### src/rtl/instruction_fetch_unit_pkg.sv
// Shared types and geometry for the instruction fetch stage.
// Latency: n/a (declarations only).
// Backpressure: n/a.
package fetch_pkg;

   // FILL waits out the memory latency; HIT serves words from the line buffer.
   typedef enum logic [0:0] {
      FILL = 1'b0,
      HIT  = 1'b1
   } fetch_state_t;

   localparam int LINE_BYTES  = 8;
   localparam int INSTR_BYTES = 4;
   localparam int LINE_OFF_W  = 3;
   localparam int LINE_W      = LINE_BYTES * 8;
   localparam int INSTR_W     = INSTR_BYTES * 8;

endpackage

### src/rtl/instruction_fetch_unit_if.sv
// Bundle of redirect, memory and decode-side signals of the fetch stage.
// Latency: n/a (wiring only).
// Backpressure: decode stalls delivery through instr_ready.
interface instruction_fetch_unit_if #(
   parameter int ADDR_W = 16
);
   import fetch_pkg::*;

   logic                redirect_valid;
   logic [ADDR_W-1:0]   redirect_pc;
   logic [ADDR_W-1:0]   mem_addr;
   logic [LINE_W-1:0]   mem_line;
   logic                instr_valid;
   logic                instr_ready;
   logic [INSTR_W-1:0]  instr;
   logic [ADDR_W-1:0]   instr_pc;

   // Fetch unit side.
   modport master (
      input  redirect_valid, redirect_pc, mem_line, instr_ready,
      output mem_addr, instr_valid, instr, instr_pc
   );

   // Environment side: execute, instruction memory and decode.
   modport slave (
      output redirect_valid, redirect_pc, mem_line, instr_ready,
      input  mem_addr, instr_valid, instr, instr_pc
   );

endinterface

### src/rtl/fetch_line_buffer.sv
// Single-line buffer: holds one 64-bit memory line, its tag and a valid bit.
// Latency: capture visible next cycle; hit compare and word select are combinational.
// Backpressure: none; capture/invalidate are obeyed every cycle, invalidate wins.
module fetch_line_buffer
   import fetch_pkg::*;
#(
   parameter int TAG_W = 13
) (
   input  logic               clk,
   input  logic               invalidate_i,
   input  logic               capture_i,
   input  logic [LINE_W-1:0]  line_i,
   input  logic [TAG_W-1:0]   cap_tag_i,
   input  logic [TAG_W-1:0]   lookup_tag_i,
   input  logic               word_sel_i,
   output logic               hit_o,
   output logic [INSTR_W-1:0] word_o
);

   logic [LINE_W-1:0] line_buf_q;
   logic [TAG_W-1:0]  line_tag_q;
   logic              line_valid_q;

   // Valid bit: invalidate (driven by reset) beats capture.
   always_ff @(posedge clk) begin
      if (invalidate_i) begin
         line_valid_q <= 1'b0;
      end else if (capture_i) begin
         line_valid_q <= 1'b1;
      end
   end

   // Line data and tag only change on capture; contents are meaningless while invalid.
   always_ff @(posedge clk) begin
      if (capture_i) begin
         line_buf_q <= line_i;
         line_tag_q <= cap_tag_i;
      end
   end

   assign hit_o  = line_valid_q && (lookup_tag_i == line_tag_q);
   // Byte 0 of the line sits in the top bits, so the first word is the upper half.
   assign word_o = word_sel_i ? line_buf_q[INSTR_W-1:0] : line_buf_q[LINE_W-1:INSTR_W];

endmodule

### src/rtl/instruction_fetch_unit.sv
// Fetch stage: owns the PC, fills one line from memory, then streams its two words to decode.
// Latency: MEM_LATENCY cycles per line fill; redirect to the buffered line is served next cycle.
// Backpressure: instr_ready low freezes PC and outputs; redirect always overrides.
module instruction_fetch_unit
   import fetch_pkg::*;
#(
   parameter int                ADDR_W      = 16,
   parameter int                MEM_LATENCY = 6,
   parameter logic [ADDR_W-1:0] RESET_PC    = '0
) (
   input  logic                      clk,
   input  logic                      reset,
   instruction_fetch_unit_if.master  fif
);

   localparam int                TAG_W        = ADDR_W - LINE_OFF_W;
   localparam int                CNT_W        = (MEM_LATENCY > 1) ? $clog2(MEM_LATENCY) : 1;
   localparam logic [CNT_W-1:0]  LAST_CNT     = CNT_W'(MEM_LATENCY - 1);
   localparam logic [ADDR_W-1:0] RESET_PC_ALN = {RESET_PC[ADDR_W-1:2], 2'b00};

   fetch_state_t        state_q;
   logic [ADDR_W-1:0]   pc_q;
   logic [CNT_W-1:0]    wait_cnt_q;
   logic                instr_valid_q;

   logic [ADDR_W-1:0]   redirect_pc_aln;
   logic [ADDR_W-1:0]   pc_inc;
   logic                fill_done;
   logic                capture;
   logic                line_hit;
   logic [INSTR_W-1:0]  buf_word;
   logic                unused_redirect_lsbs;

   assign redirect_pc_aln      = {fif.redirect_pc[ADDR_W-1:2], 2'b00};
   // The byte offset within a word is ignored; pc stays word aligned.
   assign unused_redirect_lsbs = ^fif.redirect_pc[1:0];
   assign pc_inc               = pc_q + ADDR_W'(INSTR_BYTES);
   assign fill_done            = (state_q == FILL) && (wait_cnt_q == LAST_CNT);
   // A redirect or reset in the final wait cycle abandons the line being filled.
   assign capture              = fill_done && !fif.redirect_valid && !reset;

   fetch_line_buffer #(
      .TAG_W (TAG_W)
   ) u_line_buffer (
      .clk          (clk),
      .invalidate_i (reset),
      .capture_i    (capture),
      .line_i       (fif.mem_line),
      .cap_tag_i    (pc_q[ADDR_W-1:LINE_OFF_W]),
      .lookup_tag_i (fif.redirect_pc[ADDR_W-1:LINE_OFF_W]),
      .word_sel_i   (pc_q[2]),
      .hit_o        (line_hit),
      .word_o       (buf_word)
   );

   // Fetch FSM: reset, then redirect, then fill countdown / handshake-driven PC advance.
   always_ff @(posedge clk) begin
      if (reset) begin
         state_q       <= FILL;
         pc_q          <= RESET_PC_ALN;
         wait_cnt_q    <= '0;
         instr_valid_q <= 1'b0;
      end else if (fif.redirect_valid) begin
         pc_q       <= redirect_pc_aln;
         wait_cnt_q <= '0;
         if (line_hit) begin
            state_q       <= HIT;
            instr_valid_q <= 1'b1;
         end else begin
            state_q       <= FILL;
            instr_valid_q <= 1'b0;
         end
      end else begin
         case (state_q)
            FILL: begin
               if (fill_done) begin
                  wait_cnt_q    <= '0;
                  state_q       <= HIT;
                  instr_valid_q <= 1'b1;
               end else begin
                  wait_cnt_q <= wait_cnt_q + CNT_W'(1);
               end
            end
            HIT: begin
               if (fif.instr_ready) begin
                  pc_q <= pc_inc;
                  // Leaving the last word of the line means a new fill.
                  if (pc_q[2]) begin
                     state_q       <= FILL;
                     instr_valid_q <= 1'b0;
                  end
               end
            end
            default: begin
               state_q       <= FILL;
               instr_valid_q <= 1'b0;
            end
         endcase
      end
   end

   assign fif.mem_addr    = {pc_q[ADDR_W-1:LINE_OFF_W], {LINE_OFF_W{1'b0}}};
   assign fif.instr_valid = instr_valid_q;
   assign fif.instr       = instr_valid_q ? buf_word : '0;
   assign fif.instr_pc    = pc_q;

endmodule

### src/flat_wrapper.sv
// flat-port wrapper written by rule: the top's interface ports become plain ports
module instruction_fetch_unit_flat import fetch_pkg::*;
#(
   parameter int                ADDR_W      = 16,
   parameter int                MEM_LATENCY = 6,
   parameter logic [ADDR_W-1:0] RESET_PC    = '0
)
  (clk, reset, fif_redirect_valid, fif_redirect_pc, fif_mem_line, fif_instr_ready, fif_mem_addr, fif_instr_valid, fif_instr, fif_instr_pc);
  instruction_fetch_unit_if #(.ADDR_W(ADDR_W)) fif_i ();
  input  logic clk;
  input  logic reset;
  input wire logic [$bits(fif_i.redirect_valid)-1:0] fif_redirect_valid;
  input wire logic [$bits(fif_i.redirect_pc)-1:0] fif_redirect_pc;
  input wire logic [$bits(fif_i.mem_line)-1:0] fif_mem_line;
  input wire logic [$bits(fif_i.instr_ready)-1:0] fif_instr_ready;
  output wire logic [$bits(fif_i.mem_addr)-1:0] fif_mem_addr;
  output wire logic [$bits(fif_i.instr_valid)-1:0] fif_instr_valid;
  output wire logic [$bits(fif_i.instr)-1:0] fif_instr;
  output wire logic [$bits(fif_i.instr_pc)-1:0] fif_instr_pc;
  assign fif_i.redirect_valid = fif_redirect_valid;
  assign fif_i.redirect_pc = fif_redirect_pc;
  assign fif_i.mem_line = fif_mem_line;
  assign fif_i.instr_ready = fif_instr_ready;
  assign fif_mem_addr = fif_i.mem_addr;
  assign fif_instr_valid = fif_i.instr_valid;
  assign fif_instr = fif_i.instr;
  assign fif_instr_pc = fif_i.instr_pc;
  instruction_fetch_unit #(.ADDR_W(ADDR_W), .MEM_LATENCY(MEM_LATENCY), .RESET_PC(RESET_PC)) u_core (.clk(clk), .reset(reset), .fif(fif_i));
endmodule
### config.mk
export PLATFORM = ihp-sg13g2
export DESIGN_NAME = instruction_fetch_unit_flat
export DESIGN_NICKNAME = d
export VERILOG_FILES = /design/src/rtl/instruction_fetch_unit_pkg.sv /design/src/rtl/instruction_fetch_unit_if.sv /design/src/rtl/fetch_line_buffer.sv /design/src/rtl/instruction_fetch_unit.sv /design/src/flat_wrapper.sv
export SDC_FILE = /design/constraint.sdc
export NUM_CORES = 1
export LEC_CHECK = 0
export ABC_CLOCK_PERIOD_IN_PS = 2900
export BUFFER_PORTS_ARGS = -buffer_cell sg13g2_buf_2
export CORE_ASPECT_RATIO = 0.8
export CORE_MARGIN = 20
export CORE_UTILIZATION = 50
export DETAILED_ROUTE_END_ITERATION = 7
export PLACE_DENSITY = 0.78
export SYNTH_ARGS = -nofsm -noshare
export SYNTH_HDL_FRONTEND = slang
export SYNTH_SLANG_ARGS = --single-unit
### constraint.sdc
create_clock -name clk -period 2.9 [get_ports clk]
set_input_delay 0.145 -clock clk [delete_from_list [all_inputs] [get_ports clk]]
set_output_delay 0.145 -clock clk [all_outputs]
set_load 0.005 [all_outputs]
# After elaboration in Yosys (flattened, before gate mapping)
# Cells that the tools add are included.
dict set report word_totals {
  mem_bits_ro 0
  ff_bits 99
  latch_bits 0
  mem_bits_rw 0
  in_bits 84
  n_memories 0
  word_cells 45
  out_inout_bits 65
}
dict set report op_classes {
  reduce_logical 12
  magnitude_cmp 0
  mux 17
  multipliers 0
  n_eq_ne 5
  add_sub_neg 2
  n_shift 0
  div 0
  n_bitwise 1
}
# cell count
set op_table {}
lappend op_table {{two-way mux 32 bit} 2}
lappend op_table {{two-way mux 16 bit} 3}
lappend op_table {{adder 16 x 3 -> 16 bit, second input constant} 1}
lappend op_table {{equality test 13 bit} 1}
lappend op_table {{two-way mux 1 bit} 9}
lappend op_table {{!= test 3 bit, second input constant} 2}
lappend op_table {{logical AND 1 bit} 4}
lappend op_table {{case mux 1 bit (2 select lines)} 2}
lappend op_table {{AND reduction 2 bit} 2}
lappend op_table {{nonzero test 2 bit} 2}
lappend op_table {{adder 3 x 1 -> 3 bit, second input constant} 1}
lappend op_table {{equality test 3 bit, second input constant} 1}
lappend op_table {{two-way mux 3 bit} 1}
lappend op_table {{!= test 3 x 2 -> 1 bit, second input constant} 1}
lappend op_table {{AND reduction 3 bit} 1}
lappend op_table {{zero test 1 bit} 2}
lappend op_table {{OR reduction 2 bit} 1}
lappend op_table {{NOT 1 bit} 1}

# Depth between registers and ports, before layout
# Gate-level depths: netlist (run 1).
dict set report logic_depth {
  depth_word 5
  mapped_depth 7
  ltp_nobuf 5
}

# Modules after synthesis
# A second synthesis (run 1) with hierarchy kept.
dict set report hier_totals {
  cells_unflattened 396
  hier_area_um2 8928.7
}
# mod area_per_inst_um2 cells_each seq_area_each_um2 instances
set modules_own_cells {}
lappend modules_own_cells {fetch_line_buffer 6455.6 221 3821.1 1}
lappend modules_own_cells {instruction_fetch_unit 2473.0 175 930.8 1}

# Worst setup path after synthesis (run 1)
# OpenSTA, ideal clock, no wires.
dict set report synth_path {
  path_type {register to register}
  start {register u_core.pc_q[2], in the netlist u_core.fif.instr_pc[2]}
  end {register u_core.pc_q[11], in the netlist u_core.fif.instr_pc[11]}
  period_less_slack_ns 1.083
  n_path_buf 2
  t_arrival_ns 0.960
  slack_ns 1.817
  setup_time_ns 0.124
  stages_incl_launch_ff 8
  cell_sequence {dfrbpq_1 -> buf_8 -> nand3_1 -> buf_4 -> nor3_2 -> nand4_1 -> xor2_1 -> a21oi_1}
}
dict set report synth_via {
  elab_chain_cells 4
}
# item line
set synth_lines {}
lappend synth_lines {{start: declaration} instruction_fetch_unit.sv:22} ;# logic [ADDR_W-1:0] pc_q;
lappend synth_lines {{start signal: assignment} instruction_fetch_unit.sv:64} ;# pc_q <= redirect_pc_aln;
lappend synth_lines {{start signal: assignment} instruction_fetch_unit.sv:86} ;# pc_q <= pc_inc;
lappend synth_lines {{adder 16 x 3 -> 16 bit} instruction_fetch_unit.sv:37} ;# assign pc_inc = pc_q + ADDR_W'(INSTR_BYTES);
lappend synth_lines {{two-way mux 16 bit} instruction_fetch_unit.sv:85} ;# if (fif.instr_ready) begin
lappend synth_lines {{two-way mux 16 bit} instruction_fetch_unit.sv:74} ;# case (state_q)
lappend synth_lines {{two-way mux 16 bit} instruction_fetch_unit.sv:63} ;# end else if (fif.redirect_valid) begin
# Every way passes these cells. The select of a mux whose other input is x is not followed.
# A chain may end at the register's enable or synchronous reset.

# Final worst setup path (run 1)
dict set report layout_path {
  start {register u_core.pc_q[2], in the netlist u_core.fif.instr_pc[2]}
  end {output fif_instr[9]}
}
dict set report layout_via {
  elab_chain_cells 2
}
# item line
set layout_lines {}
lappend layout_lines {{two-way mux 32 bit} fetch_line_buffer.sv:43} ;# assign word_o = word_sel_i ? line_buf_q[INSTR_W-1:0] : line_buf_q[LINE_W-1:INSTR_W];
lappend layout_lines {{two-way mux 32 bit} instruction_fetch_unit.sv:104} ;# assign fif.instr = instr_valid_q ? buf_word : '0;
lappend layout_lines {{end: declaration} flat_wrapper.sv:18} ;# output wire logic [$bits(fif_i.instr)-1:0] fif_instr;
# Every way passes these cells.

==> results of run 1 <==
-- cells by family after synthesis --
kind of cell	synth area share, %
AO/OA/AOI/OAI	3.09
XOR/XNOR	3.87
buffers and inverters	5.20
flip-flops	55.1
multiplexers	22.9
other	0.168
AND/OR/NAND/NOR	9.64
-- sequential cells by signal, summed over array words and instances, names as in the netlist --
name                               count
u_core.u_line_buffer.line_buf_q       64
u_core.fif.instr_pc                   14
u_core.u_line_buffer.line_tag_q       13
u_core.wait_cnt_q                      3
u_core.fif.instr_valid                 1
u_core.state_q                         1
u_core.u_line_buffer.line_valid_q      1
-- Yosys cell counts, drive strengths merged --
master,number
nand2,7
and2,36
nor4,6
nand4,5
and3,1
xor2,20
tielo,1
tiehi,1
xnor2,3
nand3,8
nor2,12
a21oi,18
a21o,2
nor3,8
buf,44
dfrbpq,97
nor2b,5
nand2b,4
mux2,109
inv,5
o21ai,8
-- through the flow --
step	util (%)	hold WS, ns	std cells
6_report	67.9	0.0361	660
4_1_cts	67.8	0.0243	659
5_1_grt	67.9	0.000926	660
2_1_floorplan	-	0.255	500
3_5_place_dp	62.8	0.310	627
3_3_place_gp	62.8	0.304	627
-- final timing paths --
kind | start | endpoint | depth (start not counted)
min | fif_mem_line[14] | u_core.u_line_buffer.line_buf_q[14]$_DFFE_PP_ | 2
max reg2reg | u_core.wait_cnt_q[1]$_SDFFE_PP0N_ | u_core.u_line_buffer.line_tag_q[7]$_DFFE_PP_ | 6
min reg2reg | u_core.u_line_buffer.line_valid_q$_SDFFE_PP0P_ | u_core.u_line_buffer.line_valid_q$_SDFFE_PP0P_ | 1
max | u_core.fif.instr_pc[2]$_SDFFE_PP0P_ | fif_instr[9] | 6
-- layer usage --
metal / GRT usage [%] / up-vias / part of all wire (%) / routed length (um)
Metal5: 0 / - / 0 / 0
Metal1: - / 1836 / - / -
Metal3: 13.0 / 37 / 45 / 7630
Metal4: 0 / 0 / 0.63 / 107
Metal2: 19.2 / 1490 / 54 / 9150
-- critical path, cell delays in order (launching register included) --
cell      delay, ns
dfrbpq_1       0.18
buf_1          0.23
buf_1          0.24
buf_1          0.23
mux2_1         0.21
and2_1         0.08
buf_2          0.07
-- power breakdown --
part / internal [mW] / switching (mW)
logic: 0.0899 / 0.0701
registers: 1.87 / 0.0230
clock network: 0.841 / 0.411
total: 2.80 / 0.505
-- repair_timing --
| item | 4_1_cts | 5_1_grt |
|---|---|---|
| hold buffers | 0 | 1 |
| setup buffers | 0 | 0 |
| hold endpoints to repair | 0 | 1 |
-- final cells by class --
type	instances	share of cell area [%]
inverters	5	0.241
flip-flops and latches	97	42.2
tie cells	102	6.57
multi-input cells	252	30.2
clock inverters	15	0.724
repair buffers	172	13.4
clock buffers	17	6.65
==> out/metrics.yaml, run 1 <==
htree_levels: 4
cts-root-buf: "buf_8"
drv_fanout: 1
drt_wl_total_um: 16900
status: "finished, violations left"
multi_input_area_um2: 3410
via_count: 3363
firstDrtPassIters: 4
syn_to_final_growth_pct: 30.7
die-area_um2: 29400
hp-class: "in2reg"
dp_hpwl_um: 13600
tap_cells: 0
slew_viol_final: 0
setup_viol: 0
io_buffers: 141
p_leak_nw: 409
placed_cell_area_um2: 10400
drc_errors: 0
cp.required_ns: 2.76
cts.clk_slew.worst_paths_ns: 0.03
cts.sinks: 97
start_kind: "flip-flop"
grt_max_degree: 17
grt_pass1_vias: 3770
fp.coreArea_um2: 16600
start_util_pct: 51.9
antenna_found_initial: 0
synth_area_um2: 8620
globalplace.congestion: 0.551
die_y_um: 157
synth.largest_area_cell: "dfrbpq_1"
synthTopCellsByArea: "dfrbpq_1, mux2_1, and2_1"
clock_path_buffers: 2
viasPerCell: 5.10
fin_ws_ns: 1.22
violations: "max-fanout violations"
layout.area.seq_um2: 4750
cp.arrival_ns: 1.54
gr-usage-all-layers_pct: 7.87
end_kind: "output pin"
clk_latency_ns: 0.30
num_io_pins: 149
worstPathMaxFanout: 8
max_freq_mhz: 594
syn_area_per_cell_um2: 21.6
layout_common_cells: "buf_2, mux2_1, dfrbpq_1, tiehi, and2_1"
die_w_um: 187
ys_seq_area_share_pct: 55.1
mostFrequentLayoutCell: "buf_2"
path_class: "reg2out"
synth-seq-cells: 97
hold_viol: 0
power_mw: 3.31
fin_crit_ns: 1.68
maxCapViolations: 0
powerDensity_nw_per_um2: 293
yosysTopAreaCellShare_pct: 55.1
fin_setup_tns_ns: 0
ir_drop_mv: 4.58
skew_ns: 0.0114
wl_per_cell_um: 25.6
cts_resized: 0
fin_area_um2: 11300
yosys_warnings: 1
ys_types: 26
rrSetupSlack_ns: 1.22
slew_headroom_pct: 80.6
overflow: 0
tightest_slew_ns: 0.486
cts_tree: "built"
nets: 731
drtIter0Drc: 133
layout-drive-gt1-share_pct: 24.2
numCtsBuffers: 17
fill_cells: 771
dp_slack_ns: 1.18
synthCells: 400
grt_setup_unrepaired: "no"
grt_pass1_wl_um: 25800
diodes: 0
ant_nets: 0
min_period_over_period_pct: 58.1
rows: 30
Note: power is estimated with default switching activity, not from simulation.
==> run 2: changes to the inputs <==
- ABC_AREA: not set -> 1
- ABC_CLOCK_PERIOD_IN_PS: 2900 -> 1750
- clock period: 2.9 -> 1.75 ns (I/O delays scaled with it)
==> run 2 against run 1 <==
Net effect: the run still ends with max-fanout violations unresolved; die area down 0.66%; via count increased by 34%; count of clock-buffer cells in the layout did not move; combinational power grew 120%; clock power up 66%; total power up 63%; first-iteration DRC count rose by 98%; register-to-register slack got worse by 1.0 ns; clock skew fell by 0.0018 ns; cell count rose by 29%; largest power group unchanged.
==> out/metrics.yaml, run 2 <==
synth_common_cells: "dfrbpq_1, a21oi_1, inv_1"
grt_max_degree: 17  # unchanged
min_period_over_period_pct: 90.5
maxCapViolations: 0  # unchanged
yosysTopAreaCellShare_pct: 55.6  # +0.48 points
dp_hpwl_um: 15100  # +11%
layout_common_cells: "buf_2, dfrbpq_1, tiehi"
status: "finished, violations left"
cp.required_ns: 1.66  # -1.10 ns
cp.arrival_ns: 1.50  # -0.04 ns
max_freq_mhz: 632
crit_chain: "buf_1, buf_1, buf_1, buf_1, o21ai_1, a21oi_1, buf_2"
globalplace.congestion: 0.557  # +1.1%
ys_seq_area_share_pct: 55.6  # +0.48 points
placed_cells: 754  # +20%
clk_latency_ns: 0.29  # about the same
clock_path_buffers: 2  # unchanged
p_leak_nw: 362  # -12%
fin_setup_tns_ns: 0  # unchanged
fp.coreArea_um2: 16500  # -0.33%
drc_errors: 0  # unchanged
critical-path-slowest-cell: "dfrbpq_1"
finalNonFillerCells: 854  # +29%
slowest_delay_ns: 0.19  # -0.05 ns
ir_drop_mv: 4.03  # -12%
cts-root-buf: "buf_8"
hold_viol: 0  # unchanged
rr_worst_depth: 10  # +4
fin_area_um2: 12400  # +10%
cts.sinks: 97  # unchanged
die-area_um2: 29200  # -0.66%
antenna_found_initial: 0  # unchanged
cts_tree: "built"
synth-seq-cells: 97  # unchanged
synth.mux.area_fraction_pct: 7.00  # -16 points
grt_pass1_vias: 4462  # +18%
layout-drive-gt1-share_pct: 19.3  # -4.9 points
ys_types: 27  # +3.8%
skew_ns: 0.00962  # -0.00177 ns
hp-class: "in2reg"
placed_cell_area_um2: 10500  # +0.52%
start_util_pct: 51.7  # -0.28 points
gr-usage-all-layers_pct: 9.49  # +1.6 points
wl_per_cell_um: 24.1  # -5.8%
start_kind: "flip-flop"
synth.largest_area_cell: "dfrbpq_1"
power_mw: 5.38  # +63%
synth_comb_area_leader: "compound AO/OA/AOI/OAI gates"
tightest_slew_ns: 0.369  # -0.116 ns
regMostFlops: "u_core.u_line_buffer.line_buf_q"
ant_nets: 0  # unchanged
via_count: 4513  # +34%
post-synth-top-count-cell: "dfrbpq_1"
grt_setup_unrepaired: "no"
syn_area_per_cell_um2: 16.4  # -24%
diodes: 0  # unchanged
fin_ws_ns: 0.167  # -1.05 ns
setup_viol: 0  # unchanged
yosys.area_share.simple_pct: 11.0  # +1.3 points
synth_area_um2: 8550  # -0.86%
drv_fanout: 1  # unchanged
mostFrequentLayoutCell: "buf_2"
synth_xor_area_share_pct: 0.849  # -3.0 points
hold_depth: 3  # +1
firstDrtPassIters: 4  # unchanged
num_io_pins: 149  # unchanged
slew_headroom_pct: 85.3  # +4.6 points
path_class: "reg2out"
worstPathMaxFanout: 8  # unchanged
violations: "max-fanout violations"
slew_viol_final: 0  # unchanged
die_w_um: 186  # -0.34%
htree_levels: 4  # unchanged
powerDensity_nw_per_um2: 434  # +48%
io_buffers: 141  # unchanged
grt_pass1_wl_um: 31200  # +21%
die_y_um: 157  # -0.32%
rows: 30  # unchanged
cts.clk_slew.worst_paths_ns: 0.03  # about the same
dominantRegCellSynth: "dfrbpq_1"
end_kind: "output pin"
yosys_warnings: 1  # unchanged
tap_cells: 0  # unchanged
overflow: 0  # unchanged
crit_top_cell: "buf_1"
synthTopCellsByArea: "dfrbpq_1, a21oi_1, mux2_1"
dp_slack_ns: 0.164  # -1.02 ns
drt_wl_total_um: 20600  # +22%
viasPerCell: 5.28  # +3.7%
numCtsBuffers: 17  # unchanged
nets: 925  # +27%
fin_crit_ns: 1.58
synthCells: 521  # +30%
syn_to_final_growth_pct: 45.2
synth-compound-area-share_pct: 16.7  # +14 points
drtIter0Drc: 263  # +98%
largest_register_ff_count: 64  # unchanged
[run 2: changes by cell type in the layout (fill, tap and decap cells not counted), sizes merged, moves of 13 or more]
cell,before,now
a21oi,18,85
o21ai,8,53
nand2,7,30
inv,20,82
mux2,109,33
and2,36,1
dlygate4sd3,1,67
nor2,12,51
xor2,20,3
buf,188,201
[run 2: final cells by class]
cell class	count	area [um2]
multi-input combinational	305	3040
clock inverter	15	81.6
timing repair buffer	251	2690
tie	102	740
sequential	97	4750
clock buffer	17	749
inverter	67	365
fill	690	4130
[run 2: worst paths after layout]
path | startpoint | endpoint | slack, ns
worst min-delay path | fif_redirect_pc[14] | u_core.fif.instr_pc[14]$_SDFFE_PP0P_ | 0.02
worst min register to register | u_core.u_line_buffer.line_tag_q[9]$_DFFE_PP_ | u_core.u_line_buffer.line_tag_q[9]$_DFFE_PP_ | 0.29
worst max register to register | u_core.fif.instr_pc[3]$_SDFFE_PP0P_ | u_core.fif.instr_pc[15]$_SDFFE_PP0P_ | 0.19
worst max-delay path | u_core.fif.instr_pc[2]$_SDFFE_PP0P_ | fif_instr[30] | 0.17
[run 2: kinds of logic (layout without fill, tap and decap cells)]
logic type / after synthesis / in the layout
AO/OA/AOI/OAI: 152 / 152
XOR/XNOR: 5 / 5
buffers and inverters: 117 / 350
flip-flops: 97 / 97
multiplexers: 33 / 33
other: 2 / 102
AND/OR/NAND/NOR: 115 / 115
[run 2: stage by stage]
stage          hold WS, ns  utilization [%]
2_1_floorplan        0.202                -
3_3_place_gp         0.264             63.3
3_5_place_dp         0.268             63.3
4_1_cts            0.00110             74.9
5_1_grt            0.00826             75.0
6_report            0.0213             75.0
[run 2: timing repair]
action,CTS,global route
setup endpoints to repair,0,5
hold endpoints to repair,69,1
setup buffers,0,1
hold buffers,66,1
gates resized for setup,0,1
[run 2: critical path: cells and delay by family (launching register included)]
kind | cells | cell delay, ns
compound gates | 2 | 0.20
buf+inv | 5 | 0.82
flops | 1 | 0.19
[run 2: power by group]
group / internal, mW / switching [mW]
Clock: 1.39 / 0.683
Combinational: 0.190 / 0.163
Sequential: 2.93 / 0.0203
Total: 4.52 / 0.866
[run 2: metal layers]
metal / wire length, um / up-vias / GRT usage (%)
Metal1: - / 2348 / -
Metal2: 11400 / 2016 / 25.5
Metal3: 8470 / 147 / 13.8
Metal4: 745 / 2 / 0
Metal5: 4 / - / 0
